Note: the PDK is modified. The flow below ran on ASAP7 with modified .lib files, in which the cells' delays, pin capacitances and power were randomly rescaled. The results are therefore not those of the original ASAP7. The other PDK files (.lef, .gds, wire RC) are unchanged.

===== src/rtl/relogio_scan_ctrl.sv =====
// Eight-digit multiplexed 7-segment scanner for an HH-MM-SS clock.
// Each frame shows a snapshot of the time taken at the frame boundary, so
// the digits never tear. Out-of-range fields show 'E'. The field under
// adjustment blinks. A blank guard cycle after each digit change prevents
// ghosting.
module relogio_scan_ctrl #(
    parameter int REFRESH_DIV = 100000,
    parameter int BLINK_DIV   = 25000000
) (
    input  logic       clk_100MHz,
    input  logic       reset,
    input  logic [5:0] horas,
    input  logic [5:0] minutos,
    input  logic [5:0] segundos,
    input  logic [1:0] modo_ajuste,
    output logic [7:0] an,
    output logic [7:0] dec_ddp
);

    localparam int PW = $clog2(REFRESH_DIV + 1);
    localparam int BW = $clog2(BLINK_DIV + 1);
    localparam logic [PW-1:0] PRESC_LAST = PW'(REFRESH_DIV - 1);
    localparam logic [BW-1:0] BLINK_LAST = BW'(BLINK_DIV - 1);

    // Encoding matches modo_ajuste; F_NONE also marks the dash slots.
    typedef enum logic [1:0] {
        F_NONE  = 2'd0,
        F_HOURS = 2'd1,
        F_MIN   = 2'd2,
        F_SEC   = 2'd3
    } field_e;

    function automatic logic [7:0] seg7(input logic [3:0] d);
        case (d)
            4'd0:    seg7 = 8'hC0;
            4'd1:    seg7 = 8'hF9;
            4'd2:    seg7 = 8'hA4;
            4'd3:    seg7 = 8'hB0;
            4'd4:    seg7 = 8'h99;
            4'd5:    seg7 = 8'h92;
            4'd6:    seg7 = 8'h82;
            4'd7:    seg7 = 8'hF8;
            4'd8:    seg7 = 8'h80;
            4'd9:    seg7 = 8'h90;
            default: seg7 = 8'hFF;
        endcase
    endfunction

    logic [PW-1:0] presc_q, presc_d;
    logic [2:0]    idx_q, idx_d;
    logic [BW-1:0] blink_q, blink_d;
    logic          phase_q, phase_d;
    logic [1:0]    mode_prev_q;
    logic [5:0]    snap_h_q, snap_h_d, snap_m_q, snap_m_d, snap_s_q, snap_s_d;
    field_e        snap_mode_q, snap_mode_d;
    logic [7:0]    an_q, an_d, seg_q, seg_d;

    logic tick, frame_load, mode_chg;

    assign tick       = (presc_q == PRESC_LAST);
    assign frame_load = tick && (idx_q == 3'd7);
    assign mode_chg   = (modo_ajuste != mode_prev_q);

    // Next-state for prescaler, digit index, blink timer and frame snapshot.
    always_comb begin
        presc_d     = tick ? '0 : presc_q + 1'b1;
        idx_d       = tick ? idx_q + 3'd1 : idx_q;
        snap_h_d    = frame_load ? horas    : snap_h_q;
        snap_m_d    = frame_load ? minutos  : snap_m_q;
        snap_s_d    = frame_load ? segundos : snap_s_q;
        snap_mode_d = frame_load ? field_e'(modo_ajuste) : snap_mode_q;
        if (mode_chg) begin
            // Restart visible so the newly selected field shows at once.
            blink_d = '0;
            phase_d = 1'b1;
        end else if (blink_q == BLINK_LAST) begin
            blink_d = '0;
            phase_d = ~phase_q;
        end else begin
            blink_d = blink_q + 1'b1;
            phase_d = phase_q;
        end
    end

    // Digit decode for the current slot, with guard and blink blanking.
    always_comb begin
        logic [5:0] val;
        logic [3:0] tens, units;
        logic       bad, use_tens, blank;
        logic [7:0] glyph;
        // NOTE: every variable gets a default first so no path infers a latch.
        field_e     fld;
        fld  = F_NONE;
        val  = '0;
        an_d = 8'hFF;
        seg_d = 8'hFF;
        case (idx_q)
            3'd7, 3'd6: begin fld = F_HOURS; val = snap_h_q; end
            3'd4, 3'd3: begin fld = F_MIN;   val = snap_m_q; end
            3'd1, 3'd0: begin fld = F_SEC;   val = snap_s_q; end
            default:    begin fld = F_NONE;  val = '0;       end
        endcase
        bad      = (fld == F_HOURS) ? (val > 6'd23) : (val > 6'd59);
        tens     = 4'(val / 6'd10);
        units    = 4'(val % 6'd10);
        // Tens sit on odd slots for hours/seconds, on the even slot for minutes.
        use_tens = (fld == F_MIN) ? ~idx_q[0] : idx_q[0];
        if (fld == F_NONE)
            glyph = 8'hBF;
        else if (bad)
            glyph = 8'h86;
        else
            glyph = seg7(use_tens ? tens : units);
        blank = (snap_mode_q != F_NONE) && !phase_q && (snap_mode_q == fld);
        // The slot whose index is about to change is forced dark for one cycle.
        if (!tick && !blank) begin
            an_d  = ~(8'h01 << idx_q);
            seg_d = glyph;
        end
    end

    // State and output registers with synchronous reset.
    always_ff @(posedge clk_100MHz) begin
        // NOTE: non-blocking assignments so every register samples pre-edge values.
        if (reset) begin
            presc_q     <= '0;
            idx_q       <= '0;
            blink_q     <= '0;
            phase_q     <= 1'b1;
            mode_prev_q <= 2'd0;
            snap_h_q    <= '0;
            snap_m_q    <= '0;
            snap_s_q    <= '0;
            snap_mode_q <= F_NONE;
            an_q        <= 8'hFF;
            seg_q       <= 8'hFF;
        end else begin
            presc_q     <= presc_d;
            idx_q       <= idx_d;
            blink_q     <= blink_d;
            phase_q     <= phase_d;
            mode_prev_q <= modo_ajuste;
            snap_h_q    <= snap_h_d;
            snap_m_q    <= snap_m_d;
            snap_s_q    <= snap_s_d;
            snap_mode_q <= snap_mode_d;
            an_q        <= an_d;
            seg_q       <= seg_d;
        end
    end

    assign an      = an_q;
    assign dec_ddp = seg_q;

endmodule


===== config.mk =====
export PLATFORM = asap7
export DESIGN_NAME = relogio_scan_ctrl
export DESIGN_NICKNAME = d
export VERILOG_FILES = /design/src/rtl/relogio_scan_ctrl.sv
export SDC_FILE = /design/constraint.sdc
export NUM_CORES = 1
export LEC_CHECK = 0
export BC_NLDM_LIB_FILES = /design/modified/asap7sc7p5t_AO_RVT_FF_nldm_211120.lib /design/modified/asap7sc7p5t_INVBUF_RVT_FF_nldm_220122.lib /design/modified/asap7sc7p5t_OA_RVT_FF_nldm_211120.lib /design/modified/asap7sc7p5t_SIMPLE_RVT_FF_nldm_211120.lib /design/modified/asap7sc7p5t_SEQ_RVT_FF_nldm_220123.lib
export BUFFER_PORTS_ARGS = -buffer_cell BUFx2_ASAP7_75t_R
export CAP_MARGIN = 20
export CORE_ASPECT_RATIO = 1.4
export CORE_UTILIZATION = 40
export CORNER = BC
export CTS_BUF_LIST = BUFx16f_ASAP7_75t_R
export CTS_CLUSTER_SIZE = 25
export DETAILED_ROUTE_END_ITERATION = 16
export PLACE_DENSITY_LB_ADDON = 0.15
export SYNTH_ARGS = -nofsm -noshare
export SYNTH_HDL_FRONTEND = slang
export SYNTH_SLANG_ARGS = --single-unit

===== constraint.sdc =====
# times in ps, capacitances in fF
create_clock -name clk_100MHz -period 360 [get_ports clk_100MHz]
set_clock_uncertainty 15 [all_clocks]
set_input_delay 72 -clock clk_100MHz [delete_from_list [all_inputs] [get_ports clk_100MHz]]
set_output_delay 72 -clock clk_100MHz [all_outputs]
set_load 2 [all_outputs]

===== asap7_excerpts/config.mk =====
# Excerpt of asap7/config.mk
# The design's config.mk overrides what is set with ?=.
export DONT_USE_CELLS          = *x1p*_ASAP7* *xp*_ASAP7*
export DONT_USE_CELLS          += SDF* ICG*
export IO_PLACER_H             ?= M4
export IO_PLACER_V             ?= M5
export MIN_ROUTING_LAYER       ?= M2
export MIN_CLK_ROUTING_LAYER   ?= M4
export MAX_ROUTING_LAYER       ?= M7

===== asap7_excerpts/tech.lef =====
# Excerpt of asap7/lef/asap7_tech_1x_201209.lef
LAYER M2
  TYPE ROUTING ;
  DIRECTION HORIZONTAL ;
  WIDTH 0.018 ;
  PITCH 0.045 0.036 ;
END M2
LAYER M3
  TYPE ROUTING ;
  DIRECTION VERTICAL ;
  PITCH 0.036 ;
  WIDTH 0.018 ;
END M3
LAYER M4
  TYPE ROUTING ;
  DIRECTION HORIZONTAL ;
  PITCH 0.048 ;
  WIDTH 0.024 ;
END M4
LAYER M5
  TYPE ROUTING ;
  DIRECTION VERTICAL ;
  PITCH 0.048 ;
  WIDTH 0.024 ;
END M5
LAYER M6
  TYPE ROUTING ;
  DIRECTION HORIZONTAL ;
  PITCH 0.064 ;
  WIDTH 0.032 ;
END M6
LAYER M7
  TYPE ROUTING ;
  DIRECTION VERTICAL ;
  PITCH 0.064 ;
  WIDTH 0.032 ;
  TYPE ROUTING ;
  DIRECTION VERTICAL ;
END M7
# Excerpt of asap7/lef/asap7sc7p5t_28_R_1x_220121a.lef
SITE asap7sc7p5t
  CLASS CORE ;
  SIZE 0.054 BY 0.270 ;
END asap7sc7p5t

===== asap7_excerpts/setRC.tcl =====
# Excerpt of asap7/setRC.tcl
# kohm/um and fF/um, for estimates until the routed wires are extracted.
set_layer_rc -layer M2 -resistance 4.62311E-02 -capacitance 1.84542E-01
set_layer_rc -layer M3 -resistance 3.63251E-02 -capacitance 1.53955E-01
set_layer_rc -layer M4 -resistance 2.03083E-02 -capacitance 1.89434E-01
set_layer_rc -layer M5 -resistance 1.93005E-02 -capacitance 1.71593E-01
set_layer_rc -layer M6 -resistance 1.18619E-02 -capacitance 1.76146E-01
set_layer_rc -layer M7 -resistance 1.25311E-02 -capacitance 1.47030E-01
set_wire_rc -signal -resistance 3.23151E-02 -capacitance 1.73323E-01
set_wire_rc -clock -resistance 5.13971E-02 -capacitance 1.44549E-01

===== asap7_excerpts/modified/cells.lib =====
/* Modified .lib (not the original ASAP7 values) */
/* Excerpt of the modified library that the flow read. Cells: for some kinds of gate, the type with
   the most instances after synthesis of run 1. It also covers part of the worst setup path after
   synthesis of run 1. Some of that path's arcs have their delay table, with only the index points
   near the path's slews and loads. Where several tables fit an arc's edges, the slowest sets its
   delay; tables that set no delay on this path are left out. The other tables are samples, cut to
   their first index points. All files have the units and conditions of the first. Other cells,
   attributes and tables are omitted. */
/* /design/modified/asap7sc7p5t_AO_RVT_FF_nldm_211120.lib (modified) */
library (asap7sc7p5t_AO_RVT_FF_nldm_211120) {
  delay_model : table_lookup;
  capacitive_load_unit (1,ff);
  leakage_power_unit : "1pW";
  time_unit : "1ps";
  voltage_unit : "1V";
  input_threshold_pct_fall : 50;
  input_threshold_pct_rise : 50;
  nom_voltage : 0.77;
  output_threshold_pct_fall : 50;
  output_threshold_pct_rise : 50;
  slew_lower_threshold_pct_fall : 10;
  slew_lower_threshold_pct_rise : 10;
  slew_upper_threshold_pct_fall : 90;
  slew_upper_threshold_pct_rise : 90;
  lu_table_template (delay_template_7x7_x1) {
    variable_1 : input_net_transition;
    variable_2 : total_output_net_capacitance;
  }
  cell (AO21x1_ASAP7_75t_R) {
    area : 0.08748;
    leakage_power () {
      value : 54.13;
    }
    pin (Y) {
      direction : output;
      function : "(A1 * A2) + (B)";
      max_capacitance : 46.08;
    }
    pin (A1) {
      direction : input;
      capacitance : 0.818411;
    }
    pin (A2) {
      direction : input;
      capacitance : 0.837108;
    }
    pin (B) {
      direction : input;
      capacitance : 0.837491;
    }
  }
  cell (AOI221x1_ASAP7_75t_R) {
    area : 0.20412;
    pin (Y) {
      direction : output;
      function : "(!A1 * !B1 * !C) + (!A1 * !B2 * !C) + (!A2 * !B1 * !C) + (!A2 * !B2 * !C)";
      max_capacitance : 46.08;
      timing () {
        related_pin : "A2";
        timing_sense : negative_unate;
        timing_type : combinational;
        when : "(A1 * !B1 * !B2 * !C)";
        cell_fall (delay_template_7x7_x1) {
          index_1 ("5, 10");
          index_2 ("5.76, 11.52");
          values ( \
            "20.1829, 34.2938", \
            "20.7709, 34.8844" \
          );
        }
      }
    }
    pin (A1) {
      direction : input;
      capacitance : 1.28788;
    }
    pin (A2) {
      direction : input;
      capacitance : 1.22722;
    }
    pin (B1) {
      direction : input;
      capacitance : 1.29104;
    }
    pin (B2) {
      direction : input;
      capacitance : 1.2371;
    }
    pin (C) {
      direction : input;
      capacitance : 1.25841;
    }
  }
}
/* /design/modified/asap7sc7p5t_INVBUF_RVT_FF_nldm_220122.lib (modified) */
library (asap7sc7p5t_INVBUF_RVT_FF_nldm_211120) {
  lu_table_template (delay_template_7x7_x1) {
    variable_1 : input_net_transition;
    variable_2 : total_output_net_capacitance;
  }
  cell (BUFx12f_ASAP7_75t_R) {
    area : 0.26244;
    pin (Y) {
      direction : output;
      function : "A";
      max_capacitance : 368.64;
      timing () {
        related_pin : "A";
        timing_sense : positive_unate;
        timing_type : combinational;
        cell_fall (delay_template_7x7_x1) {
          index_1 ("5, 10");
          index_2 ("5.76, 11.52");
          values ( \
            "13.2322, 15.1188", \
            "14.9632, 16.8512" \
          );
        }
      }
    }
    pin (A) {
      direction : input;
      capacitance : 2.73184;
    }
  }
  cell (BUFx2_ASAP7_75t_R) {
    area : 0.0729;
    leakage_power () {
      value : 63.4944;
    }
    pin (Y) {
      direction : output;
      function : "A";
      max_capacitance : 92.16;
    }
    pin (A) {
      direction : input;
      capacitance : 0.605894;
    }
  }
  cell (INVx1_ASAP7_75t_R) {
    area : 0.04374;
    leakage_power () {
      value : 28.7023;
    }
    pin (Y) {
      direction : output;
      function : "!A";
      max_capacitance : 46.08;
    }
    pin (A) {
      direction : input;
      capacitance : 0.827296;
    }
  }
  cell (INVx5_ASAP7_75t_R) {
    area : 0.10206;
    pin (Y) {
      direction : output;
      function : "!A";
      max_capacitance : 184.32;
      timing () {
        related_pin : "A";
        timing_sense : negative_unate;
        timing_type : combinational;
        cell_fall (delay_template_7x7_x1) {
          index_1 ("10, 20, 40");
          index_2 ("2.88, 5.76");
          values ( \
            "5.55741, 7.45265", \
            "6.92712, 9.47062", \
            "8.61064, 12.0186" \
          );
        }
      }
    }
    pin (A) {
      direction : input;
      capacitance : 3.90639;
    }
  }
}
/* /design/modified/asap7sc7p5t_OA_RVT_FF_nldm_211120.lib (modified) */
library (asap7sc7p5t_OA_RVT_FF_nldm_211120) {
  lu_table_template (delay_template_7x7_x1) {
    variable_1 : input_net_transition;
    variable_2 : total_output_net_capacitance;
  }
  cell (OA211x2_ASAP7_75t_R) {
    area : 0.11664;
    leakage_power () {
      value : 126.35;
    }
    pin (Y) {
      direction : output;
      function : "(A1 * B * C) + (A2 * B * C)";
      max_capacitance : 92.16;
      timing () {
        related_pin : "C";
        timing_sense : positive_unate;
        timing_type : combinational;
        when : "(A1 * A2 * B)";
        cell_fall (delay_template_7x7_x1) {
          index_1 ("40, 80");
          index_2 ("1.44, 2.88, 5.76");
          values ( \
            "39.8269, 42.81, 47.5009", \
            "52.1271, 55.301, 60.192" \
          );
        }
      }
    }
    pin (A1) {
      direction : input;
      capacitance : 0.497873;
    }
    pin (A2) {
      direction : input;
      capacitance : 0.524785;
    }
    pin (B) {
      direction : input;
      capacitance : 0.402056;
    }
    pin (C) {
      direction : input;
      capacitance : 0.41148;
    }
  }
}
/* /design/modified/asap7sc7p5t_SIMPLE_RVT_FF_nldm_211120.lib (modified) */
library (asap7sc7p5t_SIMPLE_RVT_FF_nldm_250407) {
  lu_table_template (delay_template_7x7) {
    variable_1 : input_net_transition;
    variable_2 : total_output_net_capacitance;
  }
  power_lut_template (power_template_7x7) {
    variable_1 : input_transition_time;
    variable_2 : total_output_net_capacitance;
  }
  cell (AND2x4_ASAP7_75t_R) {
    area : 0.1458;
    pin (Y) {
      direction : output;
      function : "(A * B)";
      max_capacitance : 184.32;
      timing () {
        related_pin : "B";
        timing_sense : positive_unate;
        timing_type : combinational;
        cell_rise (delay_template_7x7) {
          index_1 ("20, 40");
          index_2 ("2.88, 5.76");
          values ( \
            "14.8293, 16.8849", \
            "17.5772, 19.6615" \
          );
        }
      }
    }
    pin (A) {
      direction : input;
      capacitance : 1.06059;
    }
    pin (B) {
      direction : input;
      capacitance : 1.02206;
    }
  }
  cell (AND3x1_ASAP7_75t_R) {
    area : 0.08748;
    cell_leakage_power : 54.1651;
    leakage_power () {
      value : 54.1651;
    }
    pin (Y) {
      direction : output;
      function : "(A * B * C)";
      max_capacitance : 46.08;
      internal_power () {
        related_pin : "C";
        rise_power (power_template_7x7) {
          index_1 ("5, 10");
          index_2 ("0.72, 1.44");
          values ( \
            "0.40558, 0.416594", \
            "0.393621, 0.404516" \
          );
        }
      }
    }
    pin (A) {
      direction : input;
      capacitance : 0.614123;
    }
    pin (B) {
      direction : input;
      capacitance : 0.5757;
    }
    pin (C) {
      direction : input;
      capacitance : 0.606692;
    }
  }
  cell (MAJx2_ASAP7_75t_R) {
    area : 0.13122;
    cell_leakage_power : 71.4868;
    leakage_power () {
      value : 71.4868;
    }
    pin (Y) {
      direction : output;
      function : "(A * B) + (A * C) + (B * C)";
      max_capacitance : 92.16;
      timing () {
        related_pin : "A";
        timing_sense : positive_unate;
        timing_type : combinational;
        cell_rise (delay_template_7x7) {
          index_1 ("5, 10");
          index_2 ("1.44, 2.88, 5.76");
          values ( \
            "14.4014, 16.6295, 20.4411", \
            "15.653, 17.8777, 21.68" \
          );
        }
      }
    }
    pin (A) {
      direction : input;
      capacitance : 0.864717;
    }
    pin (B) {
      direction : input;
      capacitance : 1.63842;
    }
    pin (C) {
      direction : input;
      capacitance : 1.41095;
    }
  }
  cell (NAND2x1_ASAP7_75t_R) {
    area : 0.08748;
    cell_leakage_power : 40.8928;
    leakage_power () {
      value : 40.8928;
    }
    pin (Y) {
      direction : output;
      function : "(!A) + (!B)";
      max_capacitance : 46.08;
      timing () {
        related_pin : "A";
        timing_sense : negative_unate;
        timing_type : combinational;
        cell_rise (delay_template_7x7) {
          index_1 ("5, 10, 20");
          index_2 ("0.72, 1.44");
          values ( \
            "5.58356, 7.02518", \
            "6.76367, 8.2139", \
            "8.8519, 10.5774" \
          );
        }
      }
      internal_power () {
        related_pin : "B";
        rise_power (power_template_7x7) {
          index_1 ("5, 10");
          index_2 ("0.72, 1.44, 2.88");
          values ( \
            "0.246042, 0.269004, 0.290013", \
            "0.224405, 0.244327, 0.267498" \
          );
        }
      }
    }
    pin (A) {
      direction : input;
      capacitance : 1.24083;
    }
    pin (B) {
      direction : input;
      capacitance : 1.24263;
    }
  }
  cell (NOR2x1_ASAP7_75t_R) {
    area : 0.08748;
    cell_leakage_power : 50.4602;
    leakage_power () {
      value : 50.4602;
    }
    pin (Y) {
      direction : output;
      function : "(!A * !B)";
      max_capacitance : 46.08;
      timing () {
        related_pin : "A";
        timing_sense : negative_unate;
        timing_type : combinational;
        cell_rise (delay_template_7x7) {
          index_1 ("5, 10, 20");
          index_2 ("0.72, 1.44, 2.88");
          values ( \
            "3.84408, 4.91434, 7.00762", \
            "4.53456, 5.63898, 7.74273", \
            "5.42412, 6.74089, 9.0785" \
          );
        }
      }
    }
    pin (A) {
      direction : input;
      capacitance : 1.1657;
    }
    pin (B) {
      direction : input;
      capacitance : 1.18148;
    }
  }
  cell (OR3x1_ASAP7_75t_R) {
    area : 0.08748;
    cell_leakage_power : 59.7015;
    leakage_power () {
      value : 59.7015;
    }
    pin (Y) {
      direction : output;
      function : "(A) + (B) + (C)";
      max_capacitance : 46.08;
      timing () {
        related_pin : "A";
        timing_sense : positive_unate;
        timing_type : combinational;
        cell_fall (delay_template_7x7) {
          index_1 ("5, 10, 20");
          index_2 ("1.44, 2.88");
          values ( \
            "12.7494, 15.3863", \
            "13.5069, 16.1479", \
            "15.2717, 17.9127" \
          );
        }
      }
    }
    pin (A) {
      direction : input;
      capacitance : 0.915173;
    }
    pin (B) {
      direction : input;
      capacitance : 0.858462;
    }
    pin (C) {
      direction : input;
      capacitance : 0.904775;
    }
  }
  cell (TIEHIx1_ASAP7_75t_R) {
    area : 0.04374;
    cell_leakage_power : 0.717822;
    leakage_power () {
      value : 0.717822;
    }
    pin (H) {
      direction : output;
      function : "1";
    }
  }
  cell (XNOR2x2_ASAP7_75t_R) {
    area : 0.16038;
    cell_leakage_power : 108.055;
    leakage_power () {
      value : 108.055;
    }
    pin (Y) {
      direction : output;
      function : "(A * B) + (!A * !B)";
      max_capacitance : 92.16;
      timing () {
        related_pin : "A";
        timing_sense : non_unate;
        timing_type : combinational;
        cell_rise (delay_template_7x7) {
          index_1 ("5, 10");
          index_2 ("1.44, 2.88");
          values ( \
            "12.2338, 13.5716", \
            "12.9155, 14.2565" \
          );
        }
      }
    }
    pin (A) {
      direction : input;
      capacitance : 1.3528;
    }
    pin (B) {
      direction : input;
      capacitance : 1.26792;
    }
  }
}
/* /design/modified/asap7sc7p5t_SEQ_RVT_FF_nldm_220123.lib (modified) */
library (asap7sc7p5t_SEQ_RVT_FF_nldm_220123) {
  lu_table_template (delay_template_7x7) {
    variable_1 : input_net_transition;
    variable_2 : total_output_net_capacitance;
  }
  power_lut_template (passive_power_template_7x1) {
    variable_1 : input_transition_time;
  }
  cell (DFFHQNx1_ASAP7_75t_R) {
    area : 0.2916;
    leakage_power () {
      value : 162.754;
    }
    pin (QN) {
      direction : output;
      function : "IQN";
      max_capacitance : 46.08;
      timing () {
        related_pin : "CLK";
        timing_sense : non_unate;
        timing_type : rising_edge;
        cell_rise (delay_template_7x7) {
          index_1 ("5, 10");
          index_2 ("0.72, 1.44");
          values ( \
            "19.9154, 21.8809", \
            "20.8434, 22.7854" \
          );
        }
      }
    }
    pin (CLK) {
      direction : input;
      capacitance : 0.51157;
      internal_power () {
        when : "(!D * !QN)";
        fall_power (passive_power_template_7x1) {
          index_1 ("5, 10");
          values ( \
            "0.795632, 0.78921" \
          );
        }
      }
    }
    pin (D) {
      direction : input;
      capacitance : 0.608923;
    }
    ff (IQN,IQNN) {
      clocked_on : "CLK";
      next_state : "!D";
    }
  }
}

# results with the modified .lib
# == Word level (Yosys, flattened, before mapping) ==
# Memory sizes are Yosys's and may differ from the RTL's.
# Index checks and enable logic that the tools add are counted.
# word_totals
latchBits,0
register_bits,84
output_inout_bits,16
mem_count,1
ram_bits,0
in_bits,22
mem_bits_ro,112
# classes
n_mul,0
add_sub_neg,3
mux,7
magnitude_cmp,2
n_bitwise,4
n_reduce_logical,19
shifts,1
div,2
n_eq_ne,11
# mem_list
memory,depth,word_bits,rd,rd_clocked_by_memory_dff,wr,line,rtl
(no name shown),16,7,1,0,0,34,case (d)
# op_table
op,n
"adder 25 x 1 -> 25 bit, second input constant",1
"== test 25 bit, second input constant",1
case mux 6 bit (3 select lines),1
"adder 17 x 1 -> 17 bit, second input constant",1
"== test 17 bit, second input constant",1
2-to-1 mux 7 bit,2
OR reduction 2 bit,6
"== test 3 bit, second input constant",3
inverter 8 bit,1
"<< shifter 1 x 3 -> 8 bit, first input constant",1
"divider 6 x 4 -> 6 bit, second input constant",1
"> comparator 6 x 5 -> 1 bit, second input constant",1
"> comparator 6 bit, second input constant",1
"modulo 6 x 4 -> 6 bit, second input constant",1
case mux 2 bit (3 select lines),1
OR reduction 3 bit,2
logical AND 1 bit,4
2-to-1 mux 4 bit,1
OR reduction 4 bit,1
"adder 3 x 1 -> 3 bit, second input constant",1
"== test 3 x 1 -> 1 bit, second input constant",1
"== test 3 x 2 -> 1 bit, second input constant",1
zero test 1 bit,3
zero test 3 bit,1
8 further kinds,11

# == Depth between registers and ports, before layout ==
# Gate-level depths: netlist of run 1.
# depth
word_depth,9
depth_mapped,11
mapped_depth_nobuf,9

# == Worst setup path after synthesis of run 1 ==
# OpenSTA, ideal clock, no wires.
# synth_timing
path_kind,reg2reg
startpoint,register idx_q[0]
endpoint,register seg_q[6] (netlist: dec_ddp[6])
t_required_ps,342.2
slack_ps,139.5
stages_incl_launch_ff,12
t_arrival_ps,202.7
path_buffers,2
setup_ps,2.8
path_cell_list,DFFHQNx1 -> BUFx6f -> INVx5 -> BUFx12f -> OR3x1 -> AOI22x1 -> AND2x4 -> AO32x1 -> AOI221x1 -> OA211x2 -> AO21x1 -> AO21x2
# synth_between
elab_chain_len,9
elab_cells_between_ends,31
cone_classes,div (2); order compare (2); eq/ne (8); mux (7); bitwise (2); reduce/logical (9); memory (1)
# synth_lines
element,line,rtl
"start, declared",50,"logic [2:0] idx_q, idx_d;"
"start signal, assigned",139,idx_q <= idx_d;
"parallel branches: the longest is 9 deep, another holds memory read (16 x 7 bit)",--,
"end signal, assigned",148,seg_q <= seg_d;
"end, declared",56,"logic [7:0] an_q, an_d, seg_q, seg_d;"
# Several ways; the timed one is not identified.
# A chain may end at the register's enable or synchronous reset.

# == Worst setup path in the final report of run 1 ==
# layout_timing
startpoint,register idx_q[2]
endpoint,register seg_q[3] (netlist: dec_ddp[3])
# layout_between
elab_chain_len,9
elab_cells_between_ends,29
cone_classes,div (2); order compare (2); eq/ne (8); mux (6); bitwise (1); reduce/logical (9); memory (1)
# layout_lines
element
"parallel branches: the longest is 9 deep, another holds memory read (16 x 7 bit)"
# Several ways; the timed one is not identified.

# == Cells and area after synthesis of run 1, for the excerpt's cell types ==
# synth_cells_by_type
lib_cell,n,area_um2
DFFHQNx1,83,24.203
NAND2x1,54,4.724
AND3x1,39,3.412
OR3x1,32,2.799
INVx1,31,1.356
OA211x2,27,3.149
AO21x1,17,1.487
BUFx2,16,1.166
XNOR2x2,11,1.764
NOR2x1,6,0.525
AOI221x1,2,0.408
MAJx2,2,0.262
BUFx12f,1,0.262
AND2x4,1,0.146
INVx5,1,0.102
TIEHIx1,1,0.044
other types (22),124,13.603
total,448,59.414

# == Slew, load and delay along the worst setup path after synthesis of run 1 ==
# OpenSTA, ideal clock, no wires.
# synth_path_start
path_kind,reg2reg
launch_clock_arrival_ps,0.0
# synth_arcs
lib_cell,pins,edge_in_out,in_slew_ps,fanout,output_load_fF,cell_delay_ps,out_arrival_ps
DFFHQNx1,CLK->QN,rise->rise,0.0,1,1.40,20.9,20.9
BUFx6f,A->Y,rise->rise,10.1,8,9.91,17.9,38.8
INVx5,A->Y,rise->fall,14.4,3,4.55,7.4,46.2
BUFx12f,A->Y,fall->fall,8.7,10,9.14,15.6,61.8
OR3x1,A->Y,fall->fall,8.8,2,2.25,14.8,76.6
AOI22x1,B1->Y,fall->rise,9.9,8,6.65,15.7,92.3
AND2x4,B->Y,rise->rise,27.8,4,2.53,15.6,108.0
AO32x1,A2->Y,rise->rise,6.8,1,1.21,11.5,119.5
AOI221x1,A2->Y,rise->fall,7.8,6,6.56,22.5,142.0
OA211x2,C->Y,fall->fall,42.5,2,1.67,41.1,183.0
AO21x1,B->Y,fall->fall,12.4,1,0.84,10.3,193.4
AO21x2,A2->Y,fall->fall,5.0,1,0.61,9.3,202.7
# synth_path_end
t_arrival_ps,202.7
t_required_ps,342.2
slack_ps,139.5

# results with the modified .lib
==> results of run 1 <==
-- power groups by stage --
| stage | logic [W] | clock network, W | registers [W] |
|---|---|---|---|
| 2_1_floorplan | 0.0000208 | 0 | 0.000397 |
| 3_3_place_gp | 0.0000306 | 0 | 0.000397 |
| 3_5_place_dp | 0.0000306 | 0 | 0.000397 |
| 4_1_cts | 0.0000307 | 0.000513 | 0.000387 |
| 5_1_grt | 0.0000318 | 0.000523 | 0.000386 |
| 6_report | 0.0000302 | 0.000509 | 0.000387 |
-- final cells by class --
cell class                 count  area [µm²]  share of cell area, %
clock buffer                  10        3.21                   4.81
clock inverter                 3       0.175                  0.262
inverter                      34        1.60                   2.40
multi-input combinational    308        31.5                   47.1
sequential                    83        24.2                   36.3
tap                          106        3.09                   4.63
tie                            1      0.0437                 0.0655
timing repair buffer          37        2.95                   4.41
-- worst paths after layout --
path / cells past startpoint / slack (ps) / endpoint / start
worst max-delay path: 9 / 79 / dec_ddp[3]$_SDFF_PP1_ / idx_q[2]$_SDFFE_PP0P_
worst min-delay path: 2 / 15 / blink_q[4]$_SDFF_PP0_ / blink_q[4]$_SDFF_PP0_
worst min register to register: 2 / 15 / blink_q[4]$_SDFF_PP0_ / blink_q[4]$_SDFF_PP0_
worst max register to register: 9 / 79 / dec_ddp[3]$_SDFF_PP1_ / idx_q[2]$_SDFFE_PP0P_
-- critical path, cell delays in order (launching register included) --
cell and delay (ps):
DFFHQNx1 59, INVx4 32, OA21x2 27, AOI22x1 20
XNOR2x2 16, AO32x1 12, AOI221x1 24, OA211x2 43
AO21x1 11, AO21x2 9
-- stage by stage --
| step | std cells | area (µm²) | power (W) | setup slack, ps |
|---|---|---|---|---|
| after floorplan | 448 | 59.4 | 0.000417 | 139 |
| after global placement | 568 | 63.0 | 0.000428 | 87.7 |
| after detailed placement | 569 | 63.4 | 0.000428 | 83.8 |
| after CTS | 582 | 66.7 | 0.000931 | 83.2 |
| after global routing | 582 | 66.7 | 0.000942 | 71.8 |
| final | 582 | 66.7 | 0.000926 | 79.4 |
-- registers in the layout, indices dropped and copies added, names as in the netlist --
register	flops
snap_m_q	6
an	8
dec_ddp	7
presc_q	17
snap_h_q	6
blink_q	25
snap_mode_q	2
snap_s_q	6
idx_q	3
phase_q	1
mode_prev_q	2
-- logic make-up after synthesis --
family                   Yosys count  synth area share [%]
other                              1                0.0736
adder cells (fa/ha/maj)            2                 0.442
XOR/XNOR                          16                  4.32
buffers and inverters             56                  6.23
flip-flops                        83                  40.7
AND/OR/NAND/NOR                  200                  30.7
AO/OA/AOI/OAI                     90                  17.5
-- cell usage after synthesis --
library cell  number
DFFHQNx1          83
NAND2x1           54
AND3x1            39
OR3x1             32
INVx1             31
OA211x2           27
AND2x2            20
AO21x1            17
OR2x2             17
BUFx2             16
AND4x1            14
OA21x2            13
XNOR2x2           11
OR4x1              9
NOR2x1             6
OAI21x1            6
OR5x1              6
AO221x1            5
AOI22x1            5
XOR2x2             5
AO22x1             4
AO32x1             4
BUFx6f             4
AO22x2             3
AO21x2             2
AOI221x1           2
MAJx2              2
AND2x4             1
AO33x2             1
AOI21x1            1
BUFx12f            1
BUFx3              1
INVx2              1
INVx4              1
INVx5              1
NAND3x1            1
NOR3x1             1
TIEHIx1            1
-- routing by layer --
metal / part of all wire (%) / GRT usage, %
M6: 0 / 0
M5: 3.1 / 2.10
M7: 0 / 0
M2: 38 / 13.4
M3: 54 / 14.5
M4: 4.7 / 1.65
-- placed cells by master, fill, tap and decap left out, drive strengths merged, types with 9 or more instances in the layout --
master | synthesis | final
DFFHQN | 83 | 83
NAND2 | 54 | 54
BUF | 22 | 47
AND3 | 39 | 39
INV | 34 | 37
OR3 | 32 | 32
OA211 | 27 | 27
AND2 | 21 | 21
AO21 | 19 | 19
OR2 | 17 | 17
AND4 | 14 | 14
OA21 | 13 | 13
XNOR2 | 11 | 11
OR4 | 9 | 9
==> run_results.csv, run 1 <==
group,metric,value,unit
run_status,status,"complete, no violations",
drt,wl_m2,401,µm
sta,hold_violations,0,
sta,fin_crit,281,ps
global_routing,grt_overflow,0,
floorplanning,io_pins,38,
sta,setup_violations,0,
placed_design,dpl.hpwl,783,µm
sta,drv_slew,0,
setup_path,critPathArrivalTime,304,ps
clocking,post-cts-setup-buffers,0,
floorplanning,core_area,147,µm²
yosys,synthTopCellsByArea,"DFFHQNx1 41%, NAND2x1 8.0%, AND3x1 5.7%",
setup_path,cp.required,383,ps
clocking,htree_levels,3,
yosys,syn_inst,448,
drt,avgRoutedWirePerCell,1.80,µm
final_layout,fillers,756,
yosys,ys_seq_elements,83,
clocking,clockRootBuffer,"BUFx16f",
global_routing,track_usage,6.55,%
clocking,cts.clk_slew.worst_paths,10,ps
clocking,cts_buffers,9,
sta,fmax,3560,MHz
sta,relSlewSlack,63.5,%
power,powerDensity,13900,nW/µm²
drt,route.detailed.drc,0,
final_layout,diodes,0,
sta,rsz0062_at_grt,"false",
yosys,syn_area_per_cell,0.133,µm²
floorplanning,die_height,16.4,µm
setup_path,crit_fanout,26,
job,maxCapViolations,0,
power,power.internal,0.000767,W
drt,initialDrtViolationCount,126,
clocking,clk_latency,42,ps
sta,whs,14.9,ps
yosys,synth_top_area_share,40.7,%
drt,via_count,3933,
yosys,syn_nets,470,
drt,wl_m3,563,µm
power,pwr-share-clk,55.0,%
sta,tightestPinTransition,117,ps
drt,ant_nets,0,
clocking,cts_sinks,83,
placed_design,port_buffers,36,
power,swShare,17.2,%
final_layout,nNetsFinal,496,
power,p_comb_share,3.3,%
setup_path,setup.worst_path.end_class,"flop",
placed_design,gp_congestion,0.518,
clocking,cts_tree,"done",
floorplanning,rows,53,
yosys,ys.warnings.count,1,
yosys,synthDistinctLibCells,38,
power,switching_power,0.000159,W
yosys,seq_area_frac_synth,40.7,%
floorplanning,die-area,202,µm²
hold_path,hold_class,"reg2reg",
drt,dr.pass1.iters,4,
final_layout,drive_gt1_share,32.4,%
setup_path,crit_type,"reg2reg",
global_routing,grt_pass1_wl,1.73,mm
power,vdd_drop_max,0.00604,V
global_routing,grt_pass1_vias,3796,
floorplanning,die_w,12.3,µm
floorplanning,start_util,40.5,%
final_layout,syn_to_final_growth,12.3,%
drt,wirelength,1.05,mm
yosys,yosysTopAreaCell,"DFFHQNx1",
clocking,cts_hold_buffers,0,
drt,route.m4.wl,49,µm
power,p_seq_share,41.8,%
power,power_leakage,39.0,nW
clocking,cts_buffer_depth,2,
drt,viasPerCell,6.76,
sta,fin_crit_sh,77.9,%
global_routing,grt_max_degree,36,
sta,setup_tns,0,ps
setup_path,cp-start-kind,"flop",
clocking,cts_resized,0,
yosys,netlist_area,59.4,µm²
final_layout,final_util,45.5,%
Note: power is estimated with default switching activity, not from simulation.
==> run 2: changes to the inputs <==
--- a/config.mk
+++ b/config.mk
@@ -5,6 +5,7 @@
 export SDC_FILE = /design/constraint.sdc
 export NUM_CORES = 1
 export LEC_CHECK = 0
+export ABC_AREA = 1
 export BC_NLDM_LIB_FILES = /design/modified/asap7sc7p5t_AO_RVT_FF_nldm_211120.lib /design/modified/asap7sc7p5t_INVBUF_RVT_FF_nldm_220122.lib /design/modified/asap7sc7p5t_OA_RVT_FF_nldm_211120.lib /design/modified/asap7sc7p5t_SIMPLE_RVT_FF_nldm_211120.lib /design/modified/asap7sc7p5t_SEQ_RVT_FF_nldm_220123.lib
 export BUFFER_PORTS_ARGS = -buffer_cell BUFx2_ASAP7_75t_R
 export CAP_MARGIN = 20
==> constraint.sdc (replaced) <==
# times in ps, capacitances in fF
create_clock -name clk_100MHz -period 230 [get_ports clk_100MHz]
set_clock_uncertainty 15 [all_clocks]
set_input_delay 46 -clock clk_100MHz [delete_from_list [all_inputs] [get_ports clk_100MHz]]
set_output_delay 46 -clock clk_100MHz [all_outputs]
set_load 2 [all_outputs]
# results with the modified .lib
==> run_results.csv, run 2 <==
group,metric,value,unit
run_status,status,"finished with violations",
run_status,violations,"setup timing",
sta,fmax,4350,MHz
clocking,clockRootBuffer,"BUFx16f",
drt,initialDrtViolationCount,77,
yosys,synth-xor-area-share,1.34,%
drt,wl_m3,466,µm
setup_path,crit_type,"reg2reg",
drt,route.detailed.drc,0,
yosys,ys.warnings.count,1,
yosys,synthAdderAreaFrac,0,%
final_layout,syn_to_final_growth,19.9,%
sta,relSlewSlack,77.7,%
floorplanning,core_area,147,µm²
final_layout,diodes,0,
power,vdd_drop_max,0.0106,V
drt,route.m4.wl,45,µm
drt,avgRoutedWirePerCell,1.39,µm
drt,wl_m2,386,µm
final_layout,largest_reg_flops,25,
clocking,cts_hold_buffers,0,
clocking,clk_latency,41,ps
yosys,seq_area_frac_synth,40.5,%
final_layout,nNetsFinal,584,
global_routing,grt_overflow,0,
yosys,netlist_area,59.8,µm²
drt,viasPerCell,5.64,
setup_path,slowest_stage,"DFFHQNx2",
setup_path,crit_chain,"NAND2x2, NOR2x1, NOR2x1, OAI21x1, NAND2x1, AOI211x1, NOR2x2, NOR2x2, NOR2x1, NOR2x2, NOR2x2, NOR2x2, NOR2x1, NOR2x1, NOR2x1, NOR2x2, NOR3x1, INVx1, AO21x1, NAND2x1",
setup_path,max_stage_delay,38,ps
sta,drv_slew,0,
sta,fin_crit,230,ps
final_layout,layout_common_cells,"96 x INVx1, 80 x DFFHQNx1, 63 x NOR2x1",
sta,fin_crit_sh,100,%
yosys,ys.flop_type,"DFFHQNx1",
yosys,syn_inst,488,
global_routing,grt_pass1_vias,3955,
setup_path,rr_startpoint,"idx_q[2]$_SDFFE_PP0P_",
clocking,cts_buffer_depth,2,
yosys,yosysTopAreaCell,"DFFHQNx1",
final_layout,drive_gt1_share,31.2,%
floorplanning,die_height,16.5,µm
yosys,ys_seq_elements,83,
setup_path,setup.worst_path.end_class,"flop",
hold_path,hold_class,"reg2reg",
clocking,cts_buffers,9,
sta,setup_violations,2,
setup_path,crit_fanout,7,
drt,via_count,3793,
floorplanning,rows,53,
global_routing,grt_max_degree,32,
power,powerDensity,20600,nW/µm²
yosys,synth_top_area_share,40.5,%
hold_path,min_from,"snap_s_q[1]$_SDFFE_PP0P_",
power,power_leakage,43.5,nW
yosys,synth_comb_area_leader,"simple AND/OR/NAND/NOR gates",
yosys,ys_async_sr_fraction,0,%
yosys,synthTopCellsByArea,"DFFHQNx1 40%, NOR2x1 9.2%, INVx1 6.9%",
job,maxCapViolations,0,
setup_path,worst_path_dominant_cell_family,"simple AND/OR/NAND/NOR gates",
floorplanning,die-area,203,µm²
global_routing,track_usage,6.18,%
drt,ant_nets,0,
yosys,syn_area_per_cell,0.122,µm²
sta,rsz0062_at_grt,"true",
final_layout,final_common_cell,"INVx1",
sta,layout_setup_ws,-0.0496,ps
placed_design,gp_congestion,0.524,
setup_path,cp-startpoint,"idx_q[2]$_SDFFE_PP0P_",
floorplanning,die_w,12.3,µm
clocking,cts.clk_slew.worst_paths,9,ps
drt,dr.pass1.iters,3,
setup_path,cp-start-kind,"flop",
setup_path,cp.required,249,ps
clocking,htree_levels,3,
yosys,yosysMostFrequentCell,"INVx1",
yosys,syn_nets,510,
clocking,cts_tree,"done",
final_layout,top_register,"blink_q",
final_layout,final_util,48.8,%
placed_design,dpl.hpwl,740,µm
yosys,synth-compound-area-share,17.2,%
yosys,synth_simple_gate_area_share,31.4,%
global_routing,grt_pass1_wl,1.64,mm
floorplanning,start_util,40.7,%
clocking,cts_sinks,83,
drt,wirelength,935,µm
power,power,0.00147,W
placed_design,port_buffers,36,
yosys,yosys-top-cells-count,"94 x INVx1, 83 x DFFHQNx1, 63 x NOR2x1, 38 x NAND2x1, 35 x AO21x1",
sta,hold_violations,0,
floorplanning,io_pins,38,
yosys,synthDistinctLibCells,32,
sta,tightestPinTransition,71.3,ps
setup_path,critPathArrivalTime,249,ps
setup_path,worst-path-buf-inv,1,
[run 2: logic make-up (layout without fill, tap and decap cells)]
| group | count (synthesis) | after routing |
|---|---|---|
| DFF | 83 | 83 |
| xor gates and xnor gates | 5 | 5 |
| and+or+nand+nor | 189 | 189 |
| other | 1 | 1 |
| AOI/OAI and AO/OA | 99 | 99 |
| buffers and inverters | 111 | 190 |
[run 2: through the flow]
step,cells,setup TNS [ps],setup slack [ps],hold WS [ps],instance area [µm²]
2_1_floorplan,488,-6.62,-1.88,5.49,59.8
3_3_place_gp,654,-23.6,-4.58,6.19,67.6
3_5_place_dp,654,-49.2,-8.52,6.61,67.6
4_1_cts,670,-17.6,-3.95,4.10,71.2
5_1_grt,673,-61.8,-10.9,7.21,71.7
6_report,673,-0.0679,-0.0496,6.69,71.7
[run 2: final cells by class]
type | count | area [µm²]
clock buffer | 10 | 3.21
sequential | 83 | 24.2
tie | 1 | 0.0437
inverter | 100 | 4.65
clock inverter | 6 | 0.321
multi-input combinational | 293 | 29.9
fill | 781 | 75.2
timing repair buffer | 74 | 6.21
tap | 106 | 3.09
[run 2: path summary, 6_finish.rpt]
kind / to / cells after the start / slack, ps
max: dec_ddp[0]$_SDFF_PP1_ / 20 / -0.05
min: snap_s_q[1]$_SDFFE_PP0P_ / 1 / 7
max reg2reg: dec_ddp[0]$_SDFF_PP1_ / 20 / -0.05
min reg2reg: snap_s_q[1]$_SDFFE_PP0P_ / 1 / 7
[run 2: routing by layer]
metal  vias up  track usage (%)  share of wire, %
M1        1714                -                 -
M2        1962             12.9                41
M3          91             12.6                50
M4          26             1.75               4.8
M5           0             2.96               4.1
M6           0                0                 0
M7           -                0                 0
[run 2: where the power goes]
part	total [W]	internal (W)	switching (W)
clock	0.000812	0.000579	0.000233
sequential	0.000603	0.000600	0.00000341
combinational	0.0000591	0.0000336	0.0000255
[run 2: repair_timing]
| action | 4_1_cts | 5_1_grt |
|---|---|---|
| endpoints found under the setup margin | 7 | 21 |
| setup buffers | 0 | 3 |
| pin swaps | 3 | 3 |
| resized for setup | 3 | 7 |
==> run 3: changes to the inputs <==
--- a/config.mk
+++ b/config.mk
@@ -5,7 +5,6 @@
 export SDC_FILE = /design/constraint.sdc
 export NUM_CORES = 1
 export LEC_CHECK = 0
-export ABC_AREA = 1
 export BC_NLDM_LIB_FILES = /design/modified/asap7sc7p5t_AO_RVT_FF_nldm_211120.lib /design/modified/asap7sc7p5t_INVBUF_RVT_FF_nldm_220122.lib /design/modified/asap7sc7p5t_OA_RVT_FF_nldm_211120.lib /design/modified/asap7sc7p5t_SIMPLE_RVT_FF_nldm_211120.lib /design/modified/asap7sc7p5t_SEQ_RVT_FF_nldm_220123.lib
 export BUFFER_PORTS_ARGS = -buffer_cell BUFx2_ASAP7_75t_R
 export CAP_MARGIN = 20
# results with the modified .lib
==> run_results.csv, run 3 (same netlist as run 1, synthesis figures left out) <==
group,metric,value,unit
run_status,status,"complete, no violations",
final_layout,syn_to_final_growth,16.5,%
final_layout,largest_reg_flops,25,
global_routing,track_usage,6.59,%
power,power,0.00155,W
sta,setup_tns,0,ps
drt,viasPerCell,6.61,
setup_path,cp.required,251,ps
floorplanning,die_height,16.4,µm
power,power_leakage,41.2,nW
setup_path,cp-start-kind,"flop",
floorplanning,die_w,12.3,µm
final_layout,final-instance-count-excl-fill,606,
clocking,cts_buffers,9,
sta,drv_slew,0,
placed_design,port_buffers,36,
sta,fmax,4470,MHz
placed_design,dpl.hpwl,818,µm
setup_path,crit_type,"reg2reg",
setup_path,crit_fanout,13,
clocking,clk_latency,43,ps
power,vdd_drop_max,0.00819,V
drt,avgRoutedWirePerCell,1.74,µm
hold_path,hold_class,"in2reg",
global_routing,grt_max_degree,29,
power,powerDensity,22400,nW/µm²
sta,fin_crit_sh,97.2,%
sta,fin_crit,224,ps
setup_path,setup.worst_path.end_class,"flop",
final_layout,nNetsFinal,517,
floorplanning,core_area,147,µm²
global_routing,grt_pass1_wl,1.71,mm
floorplanning,die-area,202,µm²
sta,hold_violations,0,
sta,tightestPinTransition,97.9,ps
floorplanning,start_util,40.5,%
sta,setup_violations,0,
clocking,clockRootBuffer,"BUFx16f",
clocking,cts_tree,"done",
sta,rsz0062_at_grt,"false",
sta,whs,10.2,ps
floorplanning,rows,53,
floorplanning,io_pins,38,
placed_design,gp_congestion,0.535,
global_routing,grt_pass1_vias,3800,
drt,initialDrtViolationCount,142,
placed_design,dpl.cell_count,589,
sta,relSlewSlack,69.4,%
drt,via_count,4006,
clocking,cts_sinks,83,
drt,route.detailed.drc,0,
final_layout,final_common_cell,"DFFHQNx1",
drt,ant_nets,0,
final_layout,layout_common_cells,"82 x DFFHQNx1, 54 x NAND2x1, 39 x AND3x1",
clocking,cts_hold_buffers,0,
clocking,cts.clk_slew.worst_paths,10,ps
final_layout,diodes,0,
setup_path,critPathArrivalTime,245,ps
global_routing,grt_overflow,0,
drt,dr.pass1.iters,4,
clocking,cts_buffer_depth,2,
clocking,htree_levels,3,
drt,wirelength,1.06,mm
final_layout,top_register,"blink_q",
final_layout,drive_gt1_share,35.8,%
job,maxCapViolations,0,
run 3: changes by cell type in the layout (fill, tap and decap cells not counted), moves of 16 or more:
cell / previous run / this run
OR2x2: 0 / 17
AO21x1: 35 / 17
NAND2x1: 38 / 54
OR3x1: 0 / 32
INVx1: 96 / 32
NOR2x1: 63 / 6
OA21x2: 31 / 13
run 3: final timing paths:
path | end | cells past startpoint | slack [ps] | from
max | dec_ddp[3]$_SDFF_PP1_ | 9 | 6 | idx_q[2]$_SDFFE_PP0P_
min | mode_prev_q[1]$_SDFF_PP0_ | 2 | 10 | modo_ajuste[1]
max reg2reg | dec_ddp[3]$_SDFF_PP1_ | 9 | 6 | idx_q[2]$_SDFFE_PP0P_
min reg2reg | blink_q[4]$_SDFF_PP0_ | 2 | 15 | blink_q[4]$_SDFF_PP0_
run 3: per-layer routing:
metal | wire (µm) | global-route usage, % | part of all wire, % | vias up
M6 | 0 | 0 | 0 | 0
M3 | 588 | 15.2 | 56 | 154
M1 | - | - | - | 1676
M4 | 57 | 1.89 | 5.4 | 39
M5 | 34 | 2.18 | 3.2 | 0
M7 | 0 | 0 | 0 | -
M2 | 373 | 12.4 | 35 | 2137
run 3: where the power goes:
part,switching (W),internal (W),total (W)
logic,0.0000211,0.0000297,0.0000508
clock network,0.000255,0.000641,0.000896
registers,0.00000426,0.000599,0.000604
total,0.000280,0.00127,0.00155
run 3: critical path, cell delays in order (launching register included):
cell and delay [ps]:
DFFHQNx1 30, BUFx6f 22, OA21x2 22, AO22x2 17
OA211x2 27, AO22x1 14, AO221x1 19, OA211x2 30
AO21x1 11, AO21x2 9
run 3: cell type report:
type / instances / area, µm²
fill: 716 / 77.6
multi-input combinational: 308 / 31.5
sequential: 83 / 24.2
timing repair buffer: 58 / 4.67
clock buffer: 11 / 3.53
tap: 106 / 3.09
inverter: 34 / 1.60
clock inverter: 5 / 0.598
tie: 1 / 0.0437
run 3: per-stage QoR:
| step | cell area (µm²) | util [%] | setup WS (ps) |
|---|---|---|---|
| 4_1_cts | 69.1 | 47.1 | 1.68 |
| 3_3_place_gp | 65.0 | 44.3 | 9.76 |
| 6_report | 69.2 | 47.1 | 6.38 |
| 5_1_grt | 69.2 | 47.1 | 0.760 |
| 3_5_place_dp | 65.0 | 44.3 | 8.30 |
| 2_1_floorplan | 59.4 | - | 9.49 |
run 3: timing repair:
item | 4_1_cts | 5_1_grt
setup buffers | 0 | 1
gates resized for setup | 0 | 1
setup endpoints to repair | 0 | 2
